This run uses the IHP SG13G2 PDK with a modified .lib file. The gates' delay, capacitance and power values were changed, so the results differ from those of the original IHP SG13G2. The other PDK files (.lef, .gds, wire RC) are unchanged.

$ cat src/rtl/window_dispatcher.sv
// window_dispatcher: gathers single samples into array_size-sample windows and
// hands each finished window to one of four destinations in round-robin order.
// The fill buffer and the output register form a ping-pong pair, so the next
// window fills while the current one waits for its destination.
module window_dispatcher #(
    parameter int array_size = 9,
    parameter int data_size  = 16
) (
    input  logic                             clk,
    input  logic                             rst,
    input  logic                             clear,
    input  logic [data_size-1:0]             in_data,
    input  logic                             in_valid,
    output logic                             in_ready,
    output logic [data_size*array_size-1:0]  win_data,
    output logic [3:0]                       sel,
    output logic                             win_valid,
    input  logic [3:0]                       dest_ready,
    output logic [15:0]                      win_count
);

    localparam int              CW   = $clog2(array_size + 1);
    localparam logic [CW-1:0]   FULL = CW'(array_size);

    typedef enum logic {
        EMPTY = 1'b0,
        HOLD  = 1'b1
    } state_t;

    state_t                            state;
    state_t                            state_next;
    logic [data_size*array_size-1:0]   fill_buf;
    logic [CW-1:0]                     fill_count;
    logic [1:0]                        dest_ptr;
    logic                              take;
    logic                              accept;
    logic                              transfer;

    // Samples are taken only while the fill buffer has room; a clear drops them.
    assign in_ready = !rst && (fill_count < FULL);
    assign take     = in_valid && in_ready && !clear;

    // Only the ready bit of the currently selected destination counts.
    assign accept   = win_valid && dest_ready[dest_ptr];

    // A full buffer moves to the output as soon as the output is free or is
    // being freed this very cycle.
    assign transfer = (fill_count == FULL) && (!win_valid || accept);

    // Fill buffer: sample k lands in slice k.
    // NOTE: pure datapath storage without reset; every slot is written before
    // fill_count can reach FULL, so its power-up contents are never observed.
    always_ff @(posedge clk) begin
        for (int k = 0; k < array_size; k++) begin
            if (take && (fill_count == CW'(k))) begin
                fill_buf[k*data_size +: data_size] <= in_data;
            end
        end
    end

    // Fill counter: advances per accepted sample, empties on transfer or clear.
    // NOTE: all sequential state uses non-blocking assignments so every flop
    // samples pre-edge values regardless of block evaluation order.
    always_ff @(posedge clk or posedge rst) begin
        if (rst) begin
            fill_count <= '0;
        end else if (clear) begin
            fill_count <= '0;
        end else if (transfer) begin
            fill_count <= '0;
        end else if (take) begin
            fill_count <= fill_count + CW'(1);
        end
    end

    // Output window register: loaded on transfer, otherwise holds its value.
    always_ff @(posedge clk or posedge rst) begin
        if (rst) begin
            win_data <= '0;
        end else if (!clear && transfer) begin
            win_data <= fill_buf;
        end
    end

    // Destination pointer and dispatch counter advance once per accepted window.
    always_ff @(posedge clk or posedge rst) begin
        if (rst) begin
            dest_ptr  <= '0;
            win_count <= '0;
        end else if (clear) begin
            dest_ptr  <= '0;
            win_count <= '0;
        end else if (accept) begin
            dest_ptr  <= dest_ptr + 2'd1;
            win_count <= win_count + 16'd1;
        end
    end

    // Output FSM state register.
    always_ff @(posedge clk or posedge rst) begin
        if (rst) begin
            state <= EMPTY;
        end else begin
            state <= state_next;
        end
    end

    // Output FSM next state: a transfer in the accept cycle keeps us in HOLD.
    // NOTE: the default assignment up front keeps this block free of latches.
    always_comb begin
        state_next = state;
        if (clear) begin
            state_next = EMPTY;
        end else begin
            case (state)
                EMPTY:   if (transfer)            state_next = HOLD;
                HOLD:    if (accept && !transfer) state_next = EMPTY;
                default:                          state_next = EMPTY;
            endcase
        end
    end

    // Output FSM outputs: valid flag and one-hot destination select.
    always_comb begin
        win_valid = (state == HOLD);
        sel       = 4'b0000;
        if (win_valid) begin
            sel = 4'b0001 << dest_ptr;
        end
    end

endmodule

$ cat config.mk
export PLATFORM = ihp-sg13g2
export DESIGN_NAME = window_dispatcher
export DESIGN_NICKNAME = d
export VERILOG_FILES = /design/src/rtl/window_dispatcher.sv
export SDC_FILE = /design/constraint.sdc
export NUM_CORES = 1
export LEC_CHECK = 0
export BUFFER_PORTS_ARGS = -buffer_cell sg13g2_buf_2
export CORE_UTILIZATION = 60
export DETAILED_ROUTE_END_ITERATION = 12
export LIB_FILES = /design/modified/sg13g2_stdcell_typ_1p20V_25C.lib
export PLACE_DENSITY = 0.88
export SYNTH_ARGS = -nofsm -noshare
export SYNTH_HDL_FRONTEND = slang
export SYNTH_SLANG_ARGS = --single-unit
$ cat constraint.sdc
create_clock -name clk -period 4.13 [get_ports clk]
set_input_delay 0.2065 -clock clk [delete_from_list [all_inputs] [get_ports clk]]
set_output_delay 0.2065 -clock clk [all_outputs]
set_load 0.01 [all_outputs]
$ cat ihp-sg13g2_excerpts/config.mk
# Excerpt of ihp-sg13g2/config.mk
# A value set with ?= is a default, which the design's own settings replace.
export DONT_USE_CELLS += \
sg13g2_lgcp_1 \
sg13g2_sighold \
sg13g2_slgcp_1 \
sg13g2_dfrbp_2
export IO_PLACER_V ?= Metal2
export IO_PLACER_H ?= Metal3
export CORE_MARGIN ?= 17.5
export PLACE_DENSITY ?= 0.65
export MIN_ROUTING_LAYER    ?= Metal2
export MAX_ROUTING_LAYER    ?= Metal5
$ cat ihp-sg13g2_excerpts/tech.lef
# Excerpt of ihp-sg13g2/lef/sg13g2_tech.lef
LAYER Metal1
  TYPE ROUTING ;
  DIRECTION HORIZONTAL ;
  PITCH 0.42 ;
  WIDTH 0.16 ;
END Metal1
LAYER Metal2
  TYPE ROUTING ;
  DIRECTION VERTICAL ;
  PITCH 0.48 ;
  WIDTH 0.20 ;
END Metal2
LAYER Metal3
  TYPE ROUTING ;
  DIRECTION HORIZONTAL ;
  PITCH 0.42 ;
  WIDTH 0.20 ;
END Metal3
LAYER Metal4
  TYPE ROUTING ;
  DIRECTION VERTICAL ;
  PITCH 0.48 ;
  WIDTH 0.20 ;
END Metal4
LAYER Metal5
  TYPE ROUTING ;
  DIRECTION HORIZONTAL ;
  PITCH 0.42 ;
  WIDTH 0.20 ;
END Metal5
# Excerpt of ihp-sg13g2/lef/sg13g2_stdcell.lef
SITE CoreSite
  CLASS CORE ;
  SIZE 0.48 BY 3.78 ;
END CoreSite
$ cat ihp-sg13g2_excerpts/setRC.tcl
# Excerpt of ihp-sg13g2/setRC.tcl
# Resistance in kohm and capacitance in pF, per um of wire. Final timing uses extracted values instead.
set_layer_rc -layer Metal2 -resistance 2.53519E-03 -capacitance 1.69121E-04
set_layer_rc -layer Metal3 -resistance 1.54329E-03 -capacitance 1.82832E-04
set_layer_rc -layer Metal4 -resistance 6.31424E-04 -capacitance 1.66454E-04
set_layer_rc -layer Metal5 -resistance 6.84051E-04 -capacitance 8.57431E-05
set_wire_rc -signal -resistance 2.07259E-03 -capacitance 1.73072E-04
set_wire_rc -clock -resistance 2.48603E-03 -capacitance 1.44812E-04
$ cat ihp-sg13g2_excerpts/modified/cells.lib
/* modified .lib: these are not the original PDK's values */
/* Excerpt of the modified library that the flow read. It holds, for a selection of cell families,
   the type with the most instances after synthesis of the first run. Some cells of the worst setup
   path after layout of the first run are included. Delay tables are given for some arcs of that
   path, cut to the rows and columns near its slews and loads. Of an arc's conditions, only those
   that set its delay on the path are kept. The other tables are samples, cut to their first index
   points. Other cells, attributes and tables are omitted. */
/* /design/modified/sg13g2_stdcell_typ_1p20V_25C.lib (modified) */
library (sg13g2_stdcell_typ_1p20V_25C) {
  delay_model : table_lookup;
  capacitive_load_unit (1,pf);
  leakage_power_unit : "1pW";
  time_unit : "1ns";
  voltage_unit : "1V";
  nom_voltage : 1.2;
  power_lut_template (POWER_7x7ds1) {
    variable_1 : input_transition_time;
    variable_2 : total_output_net_capacitance;
  }
  lu_table_template (TIMING_DELAY_7x7ds1) {
    variable_1 : input_net_transition;
    variable_2 : total_output_net_capacitance;
  }
  power_lut_template (passive_POWER_7x1ds1) {
    variable_1 : input_transition_time;
  }
  cell (sg13g2_a21oi_1) {
    area : 9.072;
    cell_leakage_power : 50.3699;
    pin (Y) {
      direction : "output";
      function : "!((A1*A2)+B1)";
      max_capacitance : 0.3;
      timing () {
        related_pin : "A1";
        timing_sense : negative_unate;
        timing_type : combinational;
        cell_rise (TIMING_DELAY_7x7ds1) {
          index_1 ("0.0186, 0.0966");
          index_2 ("0.001, 0.0234");
          values ( \
            "0.0304916, 0.116157", \
            "0.0472211, 0.137255" \
          );
        }
      }
    }
    pin (A1) {
      direction : "input";
      capacitance : 0.00337559;
      rise_capacitance : 0.00334423;
      fall_capacitance : 0.00340695;
    }
    pin (A2) {
      direction : "input";
      capacitance : 0.00341543;
      rise_capacitance : 0.00346732;
      fall_capacitance : 0.00336354;
    }
    pin (B1) {
      direction : "input";
      capacitance : 0.00322368;
      rise_capacitance : 0.00330266;
      fall_capacitance : 0.00314472;
    }
  }
  cell (sg13g2_and2_1) {
    area : 9.072;
    cell_leakage_power : 97.7031;
    pin (X) {
      direction : "output";
      function : "(A*B)";
      max_capacitance : 0.3;
      timing () {
        related_pin : "A";
        timing_sense : positive_unate;
        timing_type : combinational;
        cell_rise (TIMING_DELAY_7x7ds1) {
          index_1 ("0.0186, 0.0966");
          index_2 ("0.001, 0.0234, 0.039");
          values ( \
            "0.0590048, 0.120223, 0.159119", \
            "0.0876536, 0.149738, 0.188566" \
          );
        }
      }
    }
    pin (A) {
      direction : "input";
      capacitance : 0.00249171;
      rise_capacitance : 0.00249348;
      fall_capacitance : 0.00248993;
    }
    pin (B) {
      direction : "input";
      capacitance : 0.0024854;
      rise_capacitance : 0.00253771;
      fall_capacitance : 0.00243309;
    }
  }
  cell (sg13g2_buf_1) {
    area : 7.2576;
    cell_leakage_power : 90.4599;
    pin (X) {
      direction : "output";
      function : "A";
      max_capacitance : 0.3;
      timing () {
        related_pin : "A";
        timing_sense : positive_unate;
        timing_type : combinational;
        cell_rise (TIMING_DELAY_7x7ds1) {
          index_1 ("0.0186, 0.0966, 0.174");
          index_2 ("0.0234, 0.039, 0.0648");
          values ( \
            "0.0991709, 0.136646, 0.198504", \
            "0.128336, 0.165872, 0.227633", \
            "0.14687, 0.184335, 0.2462" \
          );
        }
      }
    }
    pin (A) {
      direction : "input";
      capacitance : 0.00199178;
      rise_capacitance : 0.0020176;
      fall_capacitance : 0.00196596;
    }
  }
  cell (sg13g2_dfrbpq_1) {
    area : 48.9888;
    cell_leakage_power : 490.095;
    pin (Q) {
      direction : "output";
      function : "IQ";
      max_capacitance : 0.3;
      timing () {
        related_pin : "CLK";
        timing_sense : non_unate;
        timing_type : rising_edge;
        cell_rise (TIMING_DELAY_7x7ds1) {
          index_1 ("0.0186, 0.0966");
          index_2 ("0.001, 0.0234, 0.039");
          values ( \
            "0.101603, 0.144011, 0.172167", \
            "0.126024, 0.168806, 0.197037" \
          );
        }
      }
    }
    pin (CLK) {
      direction : "input";
      capacitance : 0.00207726;
      rise_capacitance : 0.00222701;
      fall_capacitance : 0.00190255;
      internal_power () {
        rise_power (passive_POWER_7x1ds1) {
          index_1 ("0.0186, 0.0966, 0.174");
          values ( \
            "0.0111573, 0.0107671, 0.0107938" \
          );
        }
      }
    }
    pin (D) {
      direction : "input";
      capacitance : 0.00106471;
      rise_capacitance : 0.00105715;
      fall_capacitance : 0.00107229;
    }
    pin (RESET_B) {
      direction : "input";
      capacitance : 0.00381499;
      rise_capacitance : 0.00382244;
      fall_capacitance : 0.00380879;
    }
    ff (IQ,IQN) {
      clear : "RESET_B'";
      clocked_on : "CLK";
      next_state : "D";
    }
  }
  cell (sg13g2_inv_1) {
    area : 5.4432;
    cell_leakage_power : 55.4428;
    pin (Y) {
      direction : "output";
      function : "!(A)";
      max_capacitance : 0.3;
      timing () {
        related_pin : "A";
        timing_sense : negative_unate;
        timing_type : combinational;
        cell_rise (TIMING_DELAY_7x7ds1) {
          index_1 ("0.0186, 0.0966, 0.174");
          index_2 ("0.001, 0.0234");
          values ( \
            "0.0164518, 0.0679175", \
            "0.0318667, 0.101903", \
            "0.0395674, 0.128824" \
          );
        }
      }
    }
    pin (A) {
      direction : "input";
      capacitance : 0.0025807;
      rise_capacitance : 0.00262728;
      fall_capacitance : 0.00253414;
    }
  }
  cell (sg13g2_mux2_1) {
    area : 18.144;
    cell_leakage_power : 135.486;
    pin (X) {
      direction : "output";
      function : "(!S*A0)+(S*A1)";
      max_capacitance : 0.3;
      timing () {
        related_pin : "S";
        timing_sense : negative_unate;
        timing_type : combinational;
        when : "(A0 * !A1)";
        cell_fall (TIMING_DELAY_7x7ds1) {
          index_1 ("0.0966, 0.174");
          index_2 ("0.001, 0.0234, 0.039");
          values ( \
            "0.116955, 0.161838, 0.186487", \
            "0.131421, 0.176224, 0.200975" \
          );
        }
      }
      internal_power () {
        related_pin : "S";
        rise_power (POWER_7x7ds1) {
          index_1 ("0.0186, 0.0966, 0.174");
          index_2 ("0.001, 0.0234");
          values ( \
            "0.00934907, 0.00974109", \
            "0.00925499, 0.00962713", \
            "0.00922286, 0.00952207" \
          );
        }
      }
    }
    pin (A0) {
      direction : "input";
      capacitance : 0.00205761;
      rise_capacitance : 0.00208903;
      fall_capacitance : 0.00202618;
    }
    pin (A1) {
      direction : "input";
      capacitance : 0.00213461;
      rise_capacitance : 0.00216591;
      fall_capacitance : 0.00210332;
    }
    pin (S) {
      direction : "input";
      capacitance : 0.00373723;
      rise_capacitance : 0.00377148;
      fall_capacitance : 0.00370298;
    }
  }
  cell (sg13g2_mux4_1) {
    area : 38.1024;
    pin (X) {
      direction : "output";
      function : "(A0*(!S0*!S1))+(A1*(S0*!S1))+(A2*(!S0*S1))+(A3*(S0*S1))";
      max_capacitance : 0.3;
      timing () {
        related_pin : "S0";
        timing_sense : negative_unate;
        timing_type : combinational;
        when : "(A2 * !A3 * S1)";
        cell_fall (TIMING_DELAY_7x7ds1) {
          index_1 ("0.0186, 0.0966, 0.174");
          index_2 ("0.001, 0.0234");
          values ( \
            "0.132488, 0.18753", \
            "0.159411, 0.214357", \
            "0.176586, 0.231472" \
          );
        }
      }
    }
    pin (A0) {
      direction : "input";
      capacitance : 0.00205898;
      rise_capacitance : 0.00209115;
      fall_capacitance : 0.0020268;
    }
    pin (A1) {
      direction : "input";
      capacitance : 0.00204221;
      rise_capacitance : 0.00207241;
      fall_capacitance : 0.00201202;
    }
    pin (A2) {
      direction : "input";
      capacitance : 0.00205798;
      rise_capacitance : 0.00208887;
      fall_capacitance : 0.00202708;
    }
    pin (A3) {
      direction : "input";
      capacitance : 0.00210368;
      rise_capacitance : 0.00213371;
      fall_capacitance : 0.00207364;
    }
    pin (S0) {
      direction : "input";
      capacitance : 0.0061041;
      rise_capacitance : 0.00727469;
      fall_capacitance : 0.00493351;
    }
    pin (S1) {
      direction : "input";
      capacitance : 0.00371336;
      rise_capacitance : 0.00375424;
      fall_capacitance : 0.00367247;
    }
  }
  cell (sg13g2_nand2b_1) {
    area : 9.072;
    pin (Y) {
      direction : "output";
      function : "!(!A_N*B)";
      max_capacitance : 0.3;
      timing () {
        related_pin : "A_N";
        timing_sense : positive_unate;
        timing_type : combinational;
        cell_fall (TIMING_DELAY_7x7ds1) {
          index_1 ("0.0186, 0.0966, 0.174");
          index_2 ("0.001, 0.0234");
          values ( \
            "0.0363372, 0.0920379", \
            "0.0550177, 0.111062", \
            "0.0666072, 0.122824" \
          );
        }
      }
    }
    pin (A_N) {
      direction : "input";
      capacitance : 0.00168163;
      rise_capacitance : 0.00170407;
      fall_capacitance : 0.0016592;
    }
    pin (B) {
      direction : "input";
      capacitance : 0.00226903;
      rise_capacitance : 0.00235778;
      fall_capacitance : 0.00218028;
    }
  }
  cell (sg13g2_nand3_1) {
    area : 9.072;
    cell_leakage_power : 52.3109;
    pin (Y) {
      direction : "output";
      function : "!(A*B*C)";
      max_capacitance : 0.3;
    }
    pin (A) {
      direction : "input";
      capacitance : 0.00215983;
      rise_capacitance : 0.0021868;
      fall_capacitance : 0.00213285;
    }
    pin (B) {
      direction : "input";
      capacitance : 0.00225712;
      rise_capacitance : 0.00233618;
      fall_capacitance : 0.00217805;
    }
    pin (C) {
      direction : "input";
      capacitance : 0.00223438;
      rise_capacitance : 0.00232519;
      fall_capacitance : 0.00214357;
    }
  }
  cell (sg13g2_nand3b_1) {
    area : 12.7008;
    pin (Y) {
      direction : "output";
      function : "!(!A_N*B*C)";
      max_capacitance : 0.3;
      timing () {
        related_pin : "B";
        timing_sense : negative_unate;
        timing_type : combinational;
        cell_rise (TIMING_DELAY_7x7ds1) {
          index_1 ("0.0186, 0.0966");
          index_2 ("0.0234, 0.039, 0.0648");
          values ( \
            "0.0540822, 0.0792657, 0.120756", \
            "0.0792344, 0.10509, 0.146761" \
          );
        }
      }
    }
    pin (A_N) {
      direction : "input";
      capacitance : 0.00166692;
      rise_capacitance : 0.00168939;
      fall_capacitance : 0.00164444;
    }
    pin (B) {
      direction : "input";
      capacitance : 0.00222982;
      rise_capacitance : 0.00230909;
      fall_capacitance : 0.00215054;
    }
    pin (C) {
      direction : "input";
      capacitance : 0.00224238;
      rise_capacitance : 0.00233336;
      fall_capacitance : 0.0021514;
    }
  }
  cell (sg13g2_nor2_1) {
    area : 7.2576;
    cell_leakage_power : 40.6325;
    pin (Y) {
      direction : "output";
      function : "!(A+B)";
      max_capacitance : 0.3;
      timing () {
        related_pin : "A";
        timing_sense : negative_unate;
        timing_type : combinational;
        cell_rise (TIMING_DELAY_7x7ds1) {
          index_1 ("0.0186, 0.0966");
          index_2 ("0.001, 0.0234");
          values ( \
            "0.0381726, 0.157354", \
            "0.0597056, 0.185676" \
          );
        }
      }
      internal_power () {
        related_pin : "B";
        rise_power (POWER_7x7ds1) {
          index_1 ("0.0186, 0.0966");
          index_2 ("0.001, 0.0234");
          values ( \
            "0.00281261, 0.00333868", \
            "0.00270757, 0.00301975" \
          );
        }
      }
    }
    pin (A) {
      direction : "input";
      capacitance : 0.00285824;
      rise_capacitance : 0.00283145;
      fall_capacitance : 0.00288503;
    }
    pin (B) {
      direction : "input";
      capacitance : 0.00274392;
      rise_capacitance : 0.0028132;
      fall_capacitance : 0.00267462;
    }
  }
  cell (sg13g2_o21ai_1) {
    area : 9.072;
    cell_leakage_power : 55.7216;
    pin (Y) {
      direction : "output";
      function : "!((A1+A2)*B1)";
      max_capacitance : 0.3;
      timing () {
        related_pin : "A1";
        timing_sense : negative_unate;
        timing_type : combinational;
        cell_rise (TIMING_DELAY_7x7ds1) {
          index_1 ("0.0186, 0.0966");
          index_2 ("0.001, 0.0234, 0.039");
          values ( \
            "0.0561469, 0.187847, 0.278027", \
            "0.0800926, 0.215067, 0.305484" \
          );
        }
      }
    }
    pin (A1) {
      direction : "input";
      capacitance : 0.00266352;
      rise_capacitance : 0.0027367;
      fall_capacitance : 0.00259035;
    }
    pin (A2) {
      direction : "input";
      capacitance : 0.00263907;
      rise_capacitance : 0.00278676;
      fall_capacitance : 0.00249139;
    }
    pin (B1) {
      direction : "input";
      capacitance : 0.00253561;
      rise_capacitance : 0.0026067;
      fall_capacitance : 0.00246452;
    }
  }
  cell (sg13g2_or3_1) {
    area : 12.7008;
    cell_leakage_power : 91.4423;
    pin (X) {
      direction : "output";
      function : "(A+B+C)";
      max_capacitance : 0.3;
      timing () {
        related_pin : "A";
        timing_sense : positive_unate;
        timing_type : combinational;
        cell_rise (TIMING_DELAY_7x7ds1) {
          index_1 ("0.0186, 0.0966");
          index_2 ("0.001, 0.0234");
          values ( \
            "0.050354, 0.103114", \
            "0.0822448, 0.135312" \
          );
        }
      }
    }
    pin (A) {
      direction : "input";
      capacitance : 0.00243858;
      rise_capacitance : 0.00244852;
      fall_capacitance : 0.00242864;
    }
    pin (B) {
      direction : "input";
      capacitance : 0.00237597;
      rise_capacitance : 0.00241052;
      fall_capacitance : 0.00234143;
    }
    pin (C) {
      direction : "input";
      capacitance : 0.0022589;
      rise_capacitance : 0.00234943;
      fall_capacitance : 0.00216837;
    }
  }
  cell (sg13g2_tiehi) {
    area : 7.2576;
    cell_leakage_power : 44.7109;
    pin (L_HI) {
      direction : "output";
      function : "1";
    }
  }
  cell (sg13g2_xor2_1) {
    area : 14.5152;
    cell_leakage_power : 86.864;
    pin (X) {
      direction : "output";
      function : "(A^B)";
      max_capacitance : 0.3;
      timing () {
        related_pin : "A";
        timing_sense : non_unate;
        timing_type : combinational;
        cell_rise (TIMING_DELAY_7x7ds1) {
          index_1 ("0.0186, 0.0966");
          index_2 ("0.001, 0.0234");
          values ( \
            "0.0411083, 0.133467", \
            "0.0611377, 0.156637" \
          );
        }
      }
    }
    pin (A) {
      direction : "input";
      capacitance : 0.00608999;
      rise_capacitance : 0.00616247;
      fall_capacitance : 0.00601749;
    }
    pin (B) {
      direction : "input";
      capacitance : 0.00544375;
      rise_capacitance : 0.00552978;
      fall_capacitance : 0.00535772;
    }
  }
}
The following results are with the modified .lib, not the original.
== Word-level counts from Yosys, hierarchy flattened ==
Cells that the tools add are included.

* $lt $le $gt $ge: 2
* Multiplexer cells: 14
* Shift-type cells: 1
* Equality and inequality tests: 9
* $add $sub $neg: 3
* Bitwise operators: 1
* Reduce and logical (&&, ||, !) cells: 24

{| class="wikitable"
|+ Operators with widths
! cell !! count
|-
| $mux W16 || 2
|-
| $add A16 B1 Y16 const B || 1
|-
| $eq A4 B3 Y1 const B || 4
|-
| $logic_and A1 B1 Y1 || 16
|-
| $mux W4 || 4
|-
| $eq A4 B2 Y1 const B || 2
|-
| $eq A4 B4 Y1 const B || 2
|-
| $add A4 B1 Y4 const B || 1
|-
| $eq A4 B1 Y1 const B || 1
|-
| $logic_not A1 Y1 || 4
|-
| $logic_not A4 Y1 || 1
|-
| $lt A4 B4 Y1 const B || 1
|-
| $mux W1 || 4
|-
| $mux W2 || 2
|-
| $shl A1 B2 Y4 const A || 1
|-
| $lt A2 B3 Y1 const B || 1
|-
| $reduce_bool A3 Y1 || 1
|-
| $add A2 B1 Y2 const B || 1
|-
| $bmux W1 S2 || 1
|-
| $pmux W1 S2 || 1
|-
| $reduce_bool A2 Y1 || 1
|-
| $logic_or A1 B1 Y1 || 1
|-
| $not A1 Y1 || 1
|}

* Bits in registers: 311
* Logic and storage cells: 68

== Logic depth before layout (Yosys ltp) ==
Gate-level depths: netlist of the first run.

* Depth in word-level cells: 10
* Gate-level depth with buffers: 8

== Worst setup path after synthesis of the first run ==
No wires, ideal clock.

* Kind: input to register
* Start point: in in_valid
* End point: reg fill_buf[53]
* Arrival time: 0.804 ns
* Library setup time: 0.077 ns
* Setup slack: 3.249 ns
* Buffers on the path: 2
* Stages on the path: 6
* Path through: nor2b_2 > and4_2 > and2_1 > buf_8 > buf_16 > mux2_1

* Cells in the longest elaborated chain, start to end: 3

{| class="wikitable"
|+ RTL lines
! element !! RTL line !! source
|-
| start: declaration || 13 || <nowiki>input logic in_valid,</nowiki>
|-
| $logic_and A1 B1 Y1 (2 in series) || 41 || <nowiki>assign take = in_valid && in_ready && !clear;</nowiki>
|-
| $logic_and A1 B1 Y1 || 55 || <nowiki>if (take && (fill_count == CW'(k))) begin</nowiki>
|-
| end signal: indexed assignment || 56 || <nowiki>fill_buf[k*data_size +: data_size] <= in_data;</nowiki>
|-
| end: declaration || 32 || <nowiki>logic [data_size*array_size-1:0] fill_buf;</nowiki>
|}

No other way between the ends.
A chain may end at the register's enable or synchronous reset.

== Worst setup path in the final report of the first run ==
* Start point: reg dest_ptr[0]
* End point: reg win_data[46]

* Cells in the longest elaborated chain, start to end: 6

{| class="wikitable"
|+ RTL lines
! element !! RTL line !! source
|-
| start: declaration || 34 || <nowiki>logic [1:0] dest_ptr;</nowiki>
|-
| start signal: assignment || 94 || <nowiki>dest_ptr <= dest_ptr + 2'd1;</nowiki>
|-
| $bmux W1 S2 || 44 || <nowiki>assign accept = win_valid && dest_ready[dest_ptr];</nowiki>
|-
| $mux W1 (not written as such) || 44 ||
|-
| $logic_and A1 B1 Y1 || 44 ||
|-
| $logic_or A1 B1 Y1 || 48 || <nowiki>assign transfer = (fill_count == FULL) && (!win_valid || accept);</nowiki>
|-
| $logic_and A1 B1 Y1 || 48 ||
|-
| $logic_and A1 B1 Y1 || 80 || <nowiki>end else if (!clear && transfer) begin</nowiki>
|-
| end signal: assignment || 81 || <nowiki>win_data <= fill_buf;</nowiki>
|-
| end: declaration || 15 || <nowiki>output logic [data_size*array_size-1:0] win_data,</nowiki>
|}

No other way between the ends. The select of a mux whose other input is x is not followed.

== Cells and area after synthesis of the first run, for the excerpt's cell types ==
{| class="wikitable"
|+ Instances and area
! cell type !! count !! area of all instances (sq um)
|-
| dfrbpq_1 || 311 || 15235.5
|-
| mux2_1 || 304 || 5515.8
|-
| nor2_1 || 27 || 196.0
|-
| buf_1 || 24 || 174.2
|-
| nand3_1 || 8 || 72.6
|-
| inv_1 || 7 || 38.1
|-
| and2_1 || 5 || 45.4
|-
| a21oi_1 || 4 || 36.3
|-
| o21ai_1 || 4 || 36.3
|-
| nand3b_1 || 3 || 38.1
|-
| xor2_1 || 2 || 29.0
|-
| or3_1 || 2 || 25.4
|-
| nand2b_1 || 2 || 18.1
|-
| mux4_1 || 1 || 38.1
|-
| tiehi || 1 || 7.3
|-
| types not in the excerpt (17) || 96 || 1444.2
|-
| total || 801 || 22950.3
|}

== Slew, load and delay along the final worst setup path of the first run ==
Loads are pin plus wire capacitance. Wire resistance can move a delay away from a plain table lookup.

* Kind: register to register
* Clock arrival at the launching flip-flop: 0.2421 ns

{| class="wikitable"
|+ Arcs
! cell type !! arc !! edge in and out !! input wire delay (ns) !! slew at the input (ns) !! output load (pF) !! arc delay (ns)
|-
| dfrbpq_1 || CLK -> Q || rise -> rise || 0.0000 || 0.0203 || 0.0223 || 0.1423
|-
| mux4_1 || S0 -> X || rise -> fall || 0.0002 || 0.0633 || 0.0022 || 0.1508
|-
| nand2b_1 || A_N -> Y || fall -> fall || 0.0000 || 0.0243 || 0.0127 || 0.0667
|-
| nand3b_1 || B -> Y || fall -> rise || 0.0002 || 0.0503 || 0.0335 || 0.0805
|-
| buf_1 || A -> X || rise -> rise || 0.0003 || 0.0886 || 0.0420 || 0.1697
|-
| buf_1 || A -> X || rise -> rise || 0.0010 || 0.1517 || 0.0383 || 0.1768
|-
| buf_1 || A -> X || rise -> rise || 0.0009 || 0.1391 || 0.0420 || 0.1826
|-
| buf_1 || A -> X || rise -> rise || 0.0008 || 0.1516 || 0.0379 || 0.1759
|-
| buf_1 || A -> X || rise -> rise || 0.0007 || 0.1378 || 0.0302 || 0.1544
|-
| mux2_1 || S -> X || rise -> fall || 0.0005 || 0.1113 || 0.0065 || 0.1307
|}

* Arrival time: 1.6772 ns
* Required time: 4.2926 ns
* Setup slack: 2.6154 ns

The following results are with the modified .lib, not the original.
==> results of run 1 <==
-- where the power goes --
group | total [µW] | switching (µW) | internal (µW)
clock network | 2140 | 708 | 1430
logic | 136 | 70.4 | 65.0
registers | 4300 | 35.2 | 4260
-- cells by family (layout without fill, tap and decap cells) --
| group | count (synthesis) | after routing |
|---|---|---|
| flip-flops | 311 | 311 |
| AND/OR/NAND/NOR | 98 | 98 |
| buffers and inverters | 73 | 342 |
| AO/OA/AOI/OAI | 10 | 10 |
| other | 1 | 144 |
| XOR/XNOR | 3 | 3 |
| multiplexers | 305 | 305 |
-- placed cells by master (no fill, tap or decap), types with 3 or more instances in the layout --
cell      netlist  final
a21oi_1         4      4
and2_1          5      5
buf_1          24     96
buf_16          8     40
buf_2           9    190
buf_8           9      9
dfrbpq_1      311    311
inv_1           7      7
mux2_1        304    304
nand2_1         5      5
nand3_1         8      8
nand3b_1        3      3
nand4_1         6      6
nor2_1         27     27
nor2b_1        16     16
nor3_1         10     10
nor4_1          6      6
o21ai_1         4      4
tiehi           1    144
-- registers in the layout, summed over array words and instances, names as in the netlist --
register    flops
dest_ptr        2
fill_buf      144
fill_count      4
win_count      16
win_data      144
win_valid       1
-- worst paths after layout --
path | endpoint | slack, ns | start
setup / recovery | win_data[46] | 2.62 | dest_ptr[0]
hold / removal | win_valid | 0.1 | clear
setup reg to reg | win_data[46] | 2.62 | dest_ptr[0]
hold reg to reg | fill_count[3] | 0.19 | fill_count[3]
max in group asynchronous | win_data[40] | 3.10 | rst
min in group asynchronous | fill_count[2] | 0.28 | rst
-- area by class of cell --
| cell class | instances | share of cell area, % |
|---|---|---|
| sequential | 311 | 55.7 |
| multi-input combinational | 416 | 24.1 |
| timing repair buffer | 285 | 8.81 |
| clock buffer | 50 | 7.44 |
| tie | 144 | 3.82 |
| inverter | 7 | 0.139 |
-- synth_stat cells (3+ instances only) --
master,instances
buf_8,9
nand4_1,6
buf_16,8
nor3_1,10
nor2b_1,16
nand3_1,8
buf_4,16
nor4_1,6
nand2_1,5
inv_1,7
buf_2,9
mux2_1,304
and2_1,5
dfrbpq_1,311
nor2_1,27
nand3b_1,3
o21ai_1,4
a21oi_1,4
buf_1,24
-- metal layers --
| layer | track usage, % | routed length [µm] |
|---|---|---|
| Metal2 | 24.0 | 21000 |
| Metal3 | 15.8 | 17900 |
| Metal4 | 0 | 410 |
| Metal5 | 0 | 0 |
-- per-stage QoR --
step	power [µW]	setup WS [ns]	std cells	hold slack, ns
5_1_grt	6720	2.46	1213	0.0790
3_5_place_dp	4450	2.51	1163	0.183
4_1_cts	6580	2.58	1213	0.0829
2_1_floorplan	4400	2.17	944	0.172
3_3_place_gp	4440	2.57	1163	0.180
6_report	6570	2.62	1213	0.0985
==> metrics, run 1 <==
ant diodes=0; CP max FO=8; placed inst area=0.0253 mm²; 1st-iter DRT viols=approximately 270; Seq/Total Area, Yosys=about two thirds; Register Area=0.0152 mm²; Num CTS Buffers=between 40 and 50; Worst EP required=~4.3 ns; xor and xnor area share after synthesis=0.190%; library cells used by synthesis=32; mux cell area share after synthesis=between 20% and 30%; Setup Buffers After CTS=0; Hold Path Depth=2; initial antenna violation count=0; Die X=roughly 230 µm; Worst VDD drop=roughly 1.9 mV; endpoint class of the critical path=flip-flop; fin area=around 0.027 mm²; post-synthesis compound-gate area fraction=0.411%; routed wire length=between 30000 and 40000 µm; CTS tree=done; final worst-path cycle share=a little under two fifths; Well Taps=0; flops & latches, synth=a little over 300; CTS H-Tree Depth=3; post-DR wirelength/cell=around 32 µm; Max-Cap Viols=0; Worst-Skew Late Latency=0.24 ns; antenna viol nets, final=0; Filler Cell Count=around 1400; fin nets=around 1200; Setup violations, final=0; largest family of logic cells by synthesized area=multiplexers; min Tclk post-route=1.51 ns; syn avg cell area=about 29 µm²; cell taking the most area after synthesis=dfrbpq_1; Synth Flop Type=dfrbpq_1; Vias=~7000; Worst-Margin Slew=around 0.34 ns; # resized after CTS=0; Synthesis Warnings=1; first-pass GRT wire length=about 61000 µm; post-route setup TNS=0 ns; CP cell instances=mux4_1, nand2b_1, nand3b_1, buf_1, buf_1, buf_1, buf_1, buf_1, mux2_1; Clock Tree Buf Depth=3; Clock Skew=between 0.008 and 0.009 ns; DR DRC count=0; critical path class=reg2reg; hold_buf cts=0; clk sinks=311; Max transition margin=86.4%; Syn-to-layout area delta=19.3%; delay-heaviest family, CP=buffers and inverters; max-fanout violation count=0; effective utilization at floorplan=61.1%; footprint of the multi-input gates=0.00661 mm²; vias in the first global route=7901; status=finished clean; Die Area=0.0532 mm²; Area contributors post-synth=dfrbpq_1 66%, mux2_1 24%, buf_16 1.6%; pwr/cell area=240 mW/mm²; Max Slew Vio Count=0; FP Rows=a little over 50; WP buf/inv=5; global route overflow=0; synthesized instance count=between 800 and 900; Yosys top cell area share=roughly 66%; clock root cell=buf_8; simple-gate area share of the yosys netlist=3.98%; Hold Crit Class=in2reg; Critical Path Start Type=flip-flop; Ports=190; proportion of layout cells with a drive suffix above 1=approximately a fifth; CP most frequent cell=buf_1; DIE HEIGHT=231 µm; input/output buffers=around 190; drt first pass iters=4; Fmax=roughly 660 MHz; Hold Fails Final Rpt=0; CP Depth=9; GRT Util Overall=roughly a tenth; Core Box Area=~0.038 mm²; worst r2r path cells=9; RSZ-0062 raised after global routing=false; largest net degree at the start of global routing=9; post-layout util=72.9%; CP max stage cell=buf_1; via/cell ratio=a little under 6; CP arrival=1.68 ns; Post-Syn Area=0.0230 mm²; post-DP HPWL=between 20000 and 30000 µm; slowest stage delay, CP=0.18 ns; Worst-path clk slew=0.02 ns; Pleak=0.677 µW; Final GP Congestion=~0.55
No activity file was read; power rests on OpenSTA's default activity.
==> run 2, diff against run 1 <==
--- a/config.mk
+++ b/config.mk
@@ -6,10 +6,10 @@
 export NUM_CORES = 1
 export LEC_CHECK = 0
 export BUFFER_PORTS_ARGS = -buffer_cell sg13g2_buf_2
-export CORE_UTILIZATION = 60
+export CORE_UTILIZATION = 51
 export DETAILED_ROUTE_END_ITERATION = 12
 export LIB_FILES = /design/modified/sg13g2_stdcell_typ_1p20V_25C.lib
-export PLACE_DENSITY = 0.88
+export PLACE_DENSITY = 0.8
 export SYNTH_ARGS = -nofsm -noshare
 export SYNTH_HDL_FRONTEND = slang
 export SYNTH_SLANG_ARGS = --single-unit
==> constraint.sdc (replaced) <==
create_clock -name clk -period 1.3 [get_ports clk]
set_input_delay 0.065 -clock clk [delete_from_list [all_inputs] [get_ports clk]]
set_output_delay 0.065 -clock clk [all_outputs]
set_load 0.01 [all_outputs]
The following results are with the modified .lib, not the original.
==> run 2 against run 1 <==
  * Total power grew to 3.2 times the previous value
  * Clock skew is 0.0028 ns lower
  * Sequential share of layout area is 0.91 points lower
  * Hold slack worse by 0.081 ns
  * Critical endpoint is now win_data[25]
==> metrics, run 2 (synthesized netlist as in run 1, its figures left out) <==
status=finished clean (unchanged); Die X=247 µm (was 231 µm); most frequent cells in the layout=311 x dfrbpq_1, 304 x mux2_1, 198 x buf_2 (was 311 x dfrbpq_1, 304 x mux2_1, 190 x buf_2); Min-Delay Endpoint=fill_buf[52] (was win_valid); routed wire length=39600 µm (was 39300 µm); Worst VDD drop=6.85 mV (was 1.94 mV); Critical Path Start Type=flip-flop (unchanged); reg2reg start=fill_count[1] (was dest_ptr[0]); Vias=7071 (was 6991); Metal2 Routed Length=21200 µm (was 21000 µm); Final GP Congestion=0.520 (was 0.550); Max transition margin=86.0% (was 86.4%); Comb power frac=2.2% (was 2.1%); Clock Tree Buf Depth=3 (unchanged); Setup violations, final=0 (unchanged); Pleak=0.965 µW (was 0.677 µW); Fmax=981 MHz (was 660 MHz); GRT Util Overall=8.52% (was 9.72%); global route overflow=0 (unchanged); Worst-Margin Slew=0.352 ns (was 0.342 ns); Worst EP required=1.47 ns (was 4.29 ns); commonest non-fill, non-tap cell in the layout=dfrbpq_1 (unchanged); Die Area=0.0611 mm² (was 0.0532 mm²); Setup Buffers After CTS=0 (unchanged); pwr/cell area=751 mW/mm² (was 240 mW/mm²); sw power=2600 µW (was 814 µW); RSZ-0062 raised after global routing=false (unchanged); Clock power frac=32.6% (was 32.5%); R2R Setup Slk=0.28 ns (was 2.62 ns); CTS tree=done (unchanged); post-DR wirelength/cell=31.9 µm (was 32.4 µm); Filler Cell Count=1953 (was 1423); Worst-path clk slew=0.02 ns (about the same); proportion of layout cells with a drive suffix above 1=21.2% (was 20.2%); Hold Path Depth=2 (unchanged); Metal3 wire len=18300 µm (was 17900 µm); via/cell ratio=5.69 (was 5.76); final worst-path cycle share=78.4% (was 36.7%); input/output buffers=189 (unchanged); CP arrival=1.19 ns (was 1.68 ns); critical path class=reg2reg (unchanged); fin nets=1267 (was 1237); clock root cell=buf_8 (unchanged); first-pass GRT wire length=60200 µm (was 60600 µm); largest net degree at the start of global routing=9 (unchanged); effective utilization at floorplan=52.2% (was 61.1%); largest registers=fill_buf x144, win_data x144, win_count x16 (unchanged); CTS H-Tree Depth=3 (unchanged); post-DP HPWL=30000 µm (was 29900 µm); DIE HEIGHT=247 µm (was 231 µm); Hold Fails Final Rpt=0 (unchanged); Num CTS Buffers=48 (unchanged); Hold Crit Start=in_data[4] (was clear); CP max FO=8 (unchanged); Syn-to-layout area delta=21.2% (was 19.3%); vias in the first global route=8009 (was 7901); initial antenna violation count=0 (unchanged); worst r2r path cells=7 (was 9); clk sinks=311 (unchanged); Worst-Skew Late Latency=0.24 ns (about the same); DR DRC count=0 (unchanged); antenna viol nets, final=0 (unchanged); FP Rows=55 (was 51); Int Pwr=18300 µW (was 5750 µW); Max Slew Vio Count=0 (unchanged); Core Box Area=0.0440 mm² (was 0.0376 mm²); max-fanout violation count=0 (unchanged); Well Taps=0 (unchanged); min Tclk post-route=1.02 ns (was 1.51 ns); Net Sw Frac=12.4% (about the same); endpoint class of the critical path=flip-flop (unchanged); Critical R2R Capture=win_data[25] (was win_data[46]); post-route setup TNS=0 ns (unchanged); Clock Skew=0.00564 ns (was 0.00847 ns); ant diodes=0 (unchanged); Tot Pwr=20900 µW (was 6570 µW); Max-Cap Viols=0 (unchanged); drt first pass iters=4 (unchanged); sequential share of power=65.2% (was 65.4%); Hold Crit Class=in2reg (unchanged); DR WL Metal4=128 µm (was 410 µm); 1st-iter DRT viols=341 (was 273); footprint of the multi-input gates=0.00661 mm² (unchanged); Ports=190 (unchanged); Register Area=0.0152 mm² (unchanged)
-- run 2: cell types whose count changed in the layout (fill, tap and decap cells not counted), sizes merged --
cell         change
buf             +16
dlygate4sd3     +14
-- run 2: final cells by class --
| class | count | share of cell area (%) |
|---|---|---|
| clock buffer | 50 | 7.32 |
| timing repair buffer | 315 | 10.3 |
| multi-input combinational | 416 | 23.7 |
| inverter | 7 | 0.143 |
| sequential | 311 | 54.8 |
| tie | 144 | 3.76 |
-- run 2: metrics by stage --
step | worst slack (ns) | util [%] | area, µm² | instances | hold WS, ns
final | 0.281 | 63.2 | 27800 | 1243 | 0.0177
after global routing | 0.189 | 63.2 | 27800 | 1243 | 0.00682
after CTS | 0.261 | 63.2 | 27800 | 1243 | 0.00667
after detailed placement | 0.263 | 58.1 | 25600 | 1179 | 0.183
after global placement | 0.281 | 58.1 | 25600 | 1179 | 0.182
after floorplan | 0.282 | - | 24000 | 944 | 0.158
-- run 2: worst max path at each step --
stage,startpoint,end,slack [ns],depth (start not counted)
after CTS,dest_ptr[0],win_data[25],0.26,7
after global routing,fill_count[3],win_data[89],0.19,7
after global placement,fill_count[1],win_data[96],0.28,6
after detailed placement,in_valid,fill_buf[55],0.26,6
after floorplan,rst,dest_ptr[0],0.28,1
final,fill_count[1],win_data[25],0.28,7
-- run 2: routing by layer --
| metal | up-vias | track usage [%] | part of all wire [%] |
|---|---|---|---|
| Metal3 | 24 | 14.1 | 46 |
| Metal4 | 0 | 0 | 0.32 |
| Metal2 | 3250 | 20.6 | 53 |
| Metal1 | 3797 | - | - |
| Metal5 | - | 0 | 0 |
-- run 2: power groups by stage --
stage | Sequential, µW | Clock [µW] | Combinational [µW]
6_report | 13600 | 6800 | 466
2_1_floorplan | 13700 | 0 | 303
5_1_grt | 13700 | 7200 | 522
4_1_cts | 13600 | 6870 | 462
3_5_place_dp | 13700 | 0 | 434
3_3_place_gp | 13700 | 0 | 421
-- run 2: critical path, cell delays in order (launching register included) --
cell      delay [ns]
dfrbpq_1        0.14
nand2b_2        0.07
or3_1           0.11
nand3b_1        0.16
buf_4           0.13
buf_4           0.09
buf_1           0.13
mux2_1          0.11
-- run 2: repair_timing --
item	CTS	global route
resized for setup	0	0
endpoints found under the hold margin	28	0
hold buffers	14	0
==> run 3, diff against run 2 <==
==> constraint.sdc (replaced) <==
create_clock -name clk -period 0.85 [get_ports clk]
set_input_delay 0.0425 -clock clk [delete_from_list [all_inputs] [get_ports clk]]
set_output_delay 0.0425 -clock clk [all_outputs]
set_load 0.01 [all_outputs]
The following results are with the modified .lib, not the original.
==> run 3 against run 2 <==
  * Combinational power up 66%
  * Via count up 2.2%
  * Critical endpoint is now fill_buf[136]
  * Sequential power up 54%
  * Critical path type unchanged
==> metrics, run 3 (synthesized netlist as in run 1, its figures left out) <==
status=finished clean (unchanged); fin area=0.0289 mm² (was 0.0278 mm²); first-pass GRT wire length=61700 µm (was 60200 µm); Hold Fails Final Rpt=0 (unchanged); Die X=247 µm (unchanged); Final GP Congestion=0.526 (was 0.520); most frequent cells in the layout=308 x dfrbpq_1, 304 x mux2_1, 207 x buf_2 (was 311 x dfrbpq_1, 304 x mux2_1, 198 x buf_2); Worst VDD drop=17.8 mV (was 6.85 mV); RSZ-0062 raised after global routing=true (was false); Pleak=0.937 µW (was 0.965 µW); input/output buffers=189 (unchanged); GRT Util Overall=8.75% (was 8.52%); final setup margin=0.0133 ns (was 0.281 ns); Hold Crit Class=in2reg (unchanged); post-DR wirelength/cell=32.2 µm (was 31.9 µm); Metal3 wire len=18900 µm (was 18300 µm); pwr/cell area=1110 mW/mm² (was 751 mW/mm²); Fmax=1200 MHz (was 981 MHz); Max-Cap Viols=0 (unchanged); Well Taps=0 (unchanged); Worst EP required=1.01 ns (was 1.47 ns); Metal2 Routed Length=21900 µm (was 21200 µm); endpoint class of the critical path=flip-flop (unchanged); Setup violations, final=0 (unchanged); placed inst area=0.0263 mm² (was 0.0256 mm²); Filler Cell Count=1888 (was 1953); critical path class=reg2reg (unchanged); initial antenna violation count=0 (unchanged); post-route setup TNS=0 ns (unchanged); Place WS=-0.0106 ns (was 0.263 ns); DR DRC count=0 (unchanged); clk sinks=311 (unchanged); Num CTS Buffers=48 (unchanged); post-route insts no fill=1278 (was 1243); DIE HEIGHT=247 µm (unchanged); ant diodes=0 (unchanged); proportion of layout cells with a drive suffix above 1=25.6% (was 21.2%); effective utilization at floorplan=52.2% (unchanged); Die Area=0.0611 mm² (unchanged); DR WL Metal4=453 µm (was 128 µm); clock root cell=buf_8 (unchanged); CP max FO=8 (unchanged); vias in the first global route=8010 (was 8009); CTS H-Tree Depth=3 (unchanged); largest net degree at the start of global routing=9 (unchanged); Critical Path Start Type=flip-flop (unchanged); post-DP HPWL=30800 µm (was 30000 µm); Max Slew Vio Count=0 (unchanged); max-fanout violation count=0 (unchanged); CTS tree=done (unchanged); Clock Skew=0.00760 ns (was 0.00564 ns); final worst-path cycle share=98.4% (was 78.4%); commonest non-fill, non-tap cell in the layout=dfrbpq_1 (unchanged); drt first pass iters=4 (unchanged); min Tclk post-route=0.837 ns (was 1.02 ns); largest registers=fill_buf x144, win_data x144, win_count x16 (unchanged); global route overflow=0 (unchanged); antenna viol nets, final=0 (unchanged); Core Box Area=0.0440 mm² (unchanged); via/cell ratio=5.66 (was 5.69); FP Rows=55 (unchanged); Worst-Margin Slew=0.221 ns (was 0.352 ns); fin nets=1302 (was 1267); Worst-path clk slew=0.02 ns (about the same); placed instance count=1200 (was 1179); Ports=190 (unchanged); CP arrival=1.00 ns (was 1.19 ns); 1st-iter DRT viols=304 (was 341); Syn-to-layout area delta=25.8% (was 21.2%); routed wire length=41200 µm (was 39600 µm); Max transition margin=91.2% (was 86.0%); Clock Tree Buf Depth=3 (unchanged); Vias=7228 (was 7071); Worst-Skew Late Latency=0.25 ns (was 0.24 ns)
==> run 3: cell count changes in the layout (fill, tap and decap cells not counted), moves of 2 or more <==
cell,before,now
nor2_2,1,3
nor2_1,27,25
buf_8,12,52
buf_2,198,207
dfrbpq_2,0,3
nor4_1,6,4
dfrbpq_1,311,308
buf_1,95,74
nor3_2,2,4
nor4_2,0,2
buf_4,6,10
dlygate4sd3_1,14,17
nor3_1,10,8
==> run 3: worst paths after layout <==
check / start / to / slack, ns / cells past startpoint
min: clear / win_count[0] / 0.02 / 4
min reg2reg: fill_count[3] / fill_count[3] / 0.19 / 2
max in group asynchronous: rst / win_data[39] / 0.54 / 4
max: fill_count[0] / fill_buf[136] / 0.01 / 6
max reg2reg: fill_count[0] / fill_buf[136] / 0.01 / 6
min in group asynchronous: rst / win_data[138] / 0.08 / 3
==> run 3: layout make-up <==
class	count	area (µm²)	area share, %
multi-input combinational	416	6650	23.1
inverter	7	45.4	0.157
clock buffer	50	2040	7.05
tie	144	1050	3.62
sequential	311	15200	52.8
timing repair buffer	350	3840	13.3
==> run 3: critical path, stage by stage (launching register included) <==
cell      delay (ns)
dfrbpq_2        0.12
buf_8           0.06
buf_1           0.07
nor3_1          0.11
nand3_1         0.17
buf_4           0.14
mux2_1          0.09
==> run 3: through the flow <==
stage | power [µW] | utilization, % | hold slack, ns
final | 32100 | 65.6 | 0.0200
after global routing | 32800 | 65.6 | 0.0240
after floorplan | 21400 | - | 0.119
after detailed placement | 21700 | 59.8 | 0.181
after CTS | 32200 | 65.2 | 0.00710
after global placement | 21700 | 59.8 | 0.180
==> run 3: report_power, final <==
| part | switching (µW) | internal [µW] |
|---|---|---|
| logic | 366 | 409 |
| clock network | 3530 | 6930 |
| registers | 166 | 20700 |
==> run 3: what timing repair did <==
| action | in CTS | in global routing |
|---|---|---|
| hold buffers | 17 | 0 |
| hold endpoints to repair | 28 | 0 |
| setup buffers | 0 | 11 |
| resized for setup | 6 | 17 |
| pin swaps | 1 | 7 |
| cloned | 0 | 0 |
| setup endpoints to repair | 2 | 120 |
==> run 3: metal layers <==
| metal | vias to the layer above | GRT usage (%) | share of wire (%) |
|---|---|---|---|
| Metal5 | - | 0 | 0 |
| Metal2 | 3270 | 21.2 | 53 |
| Metal3 | 70 | 14.4 | 46 |
| Metal1 | 3888 | - | - |
| Metal4 | 0 | 0 | 1.1 |
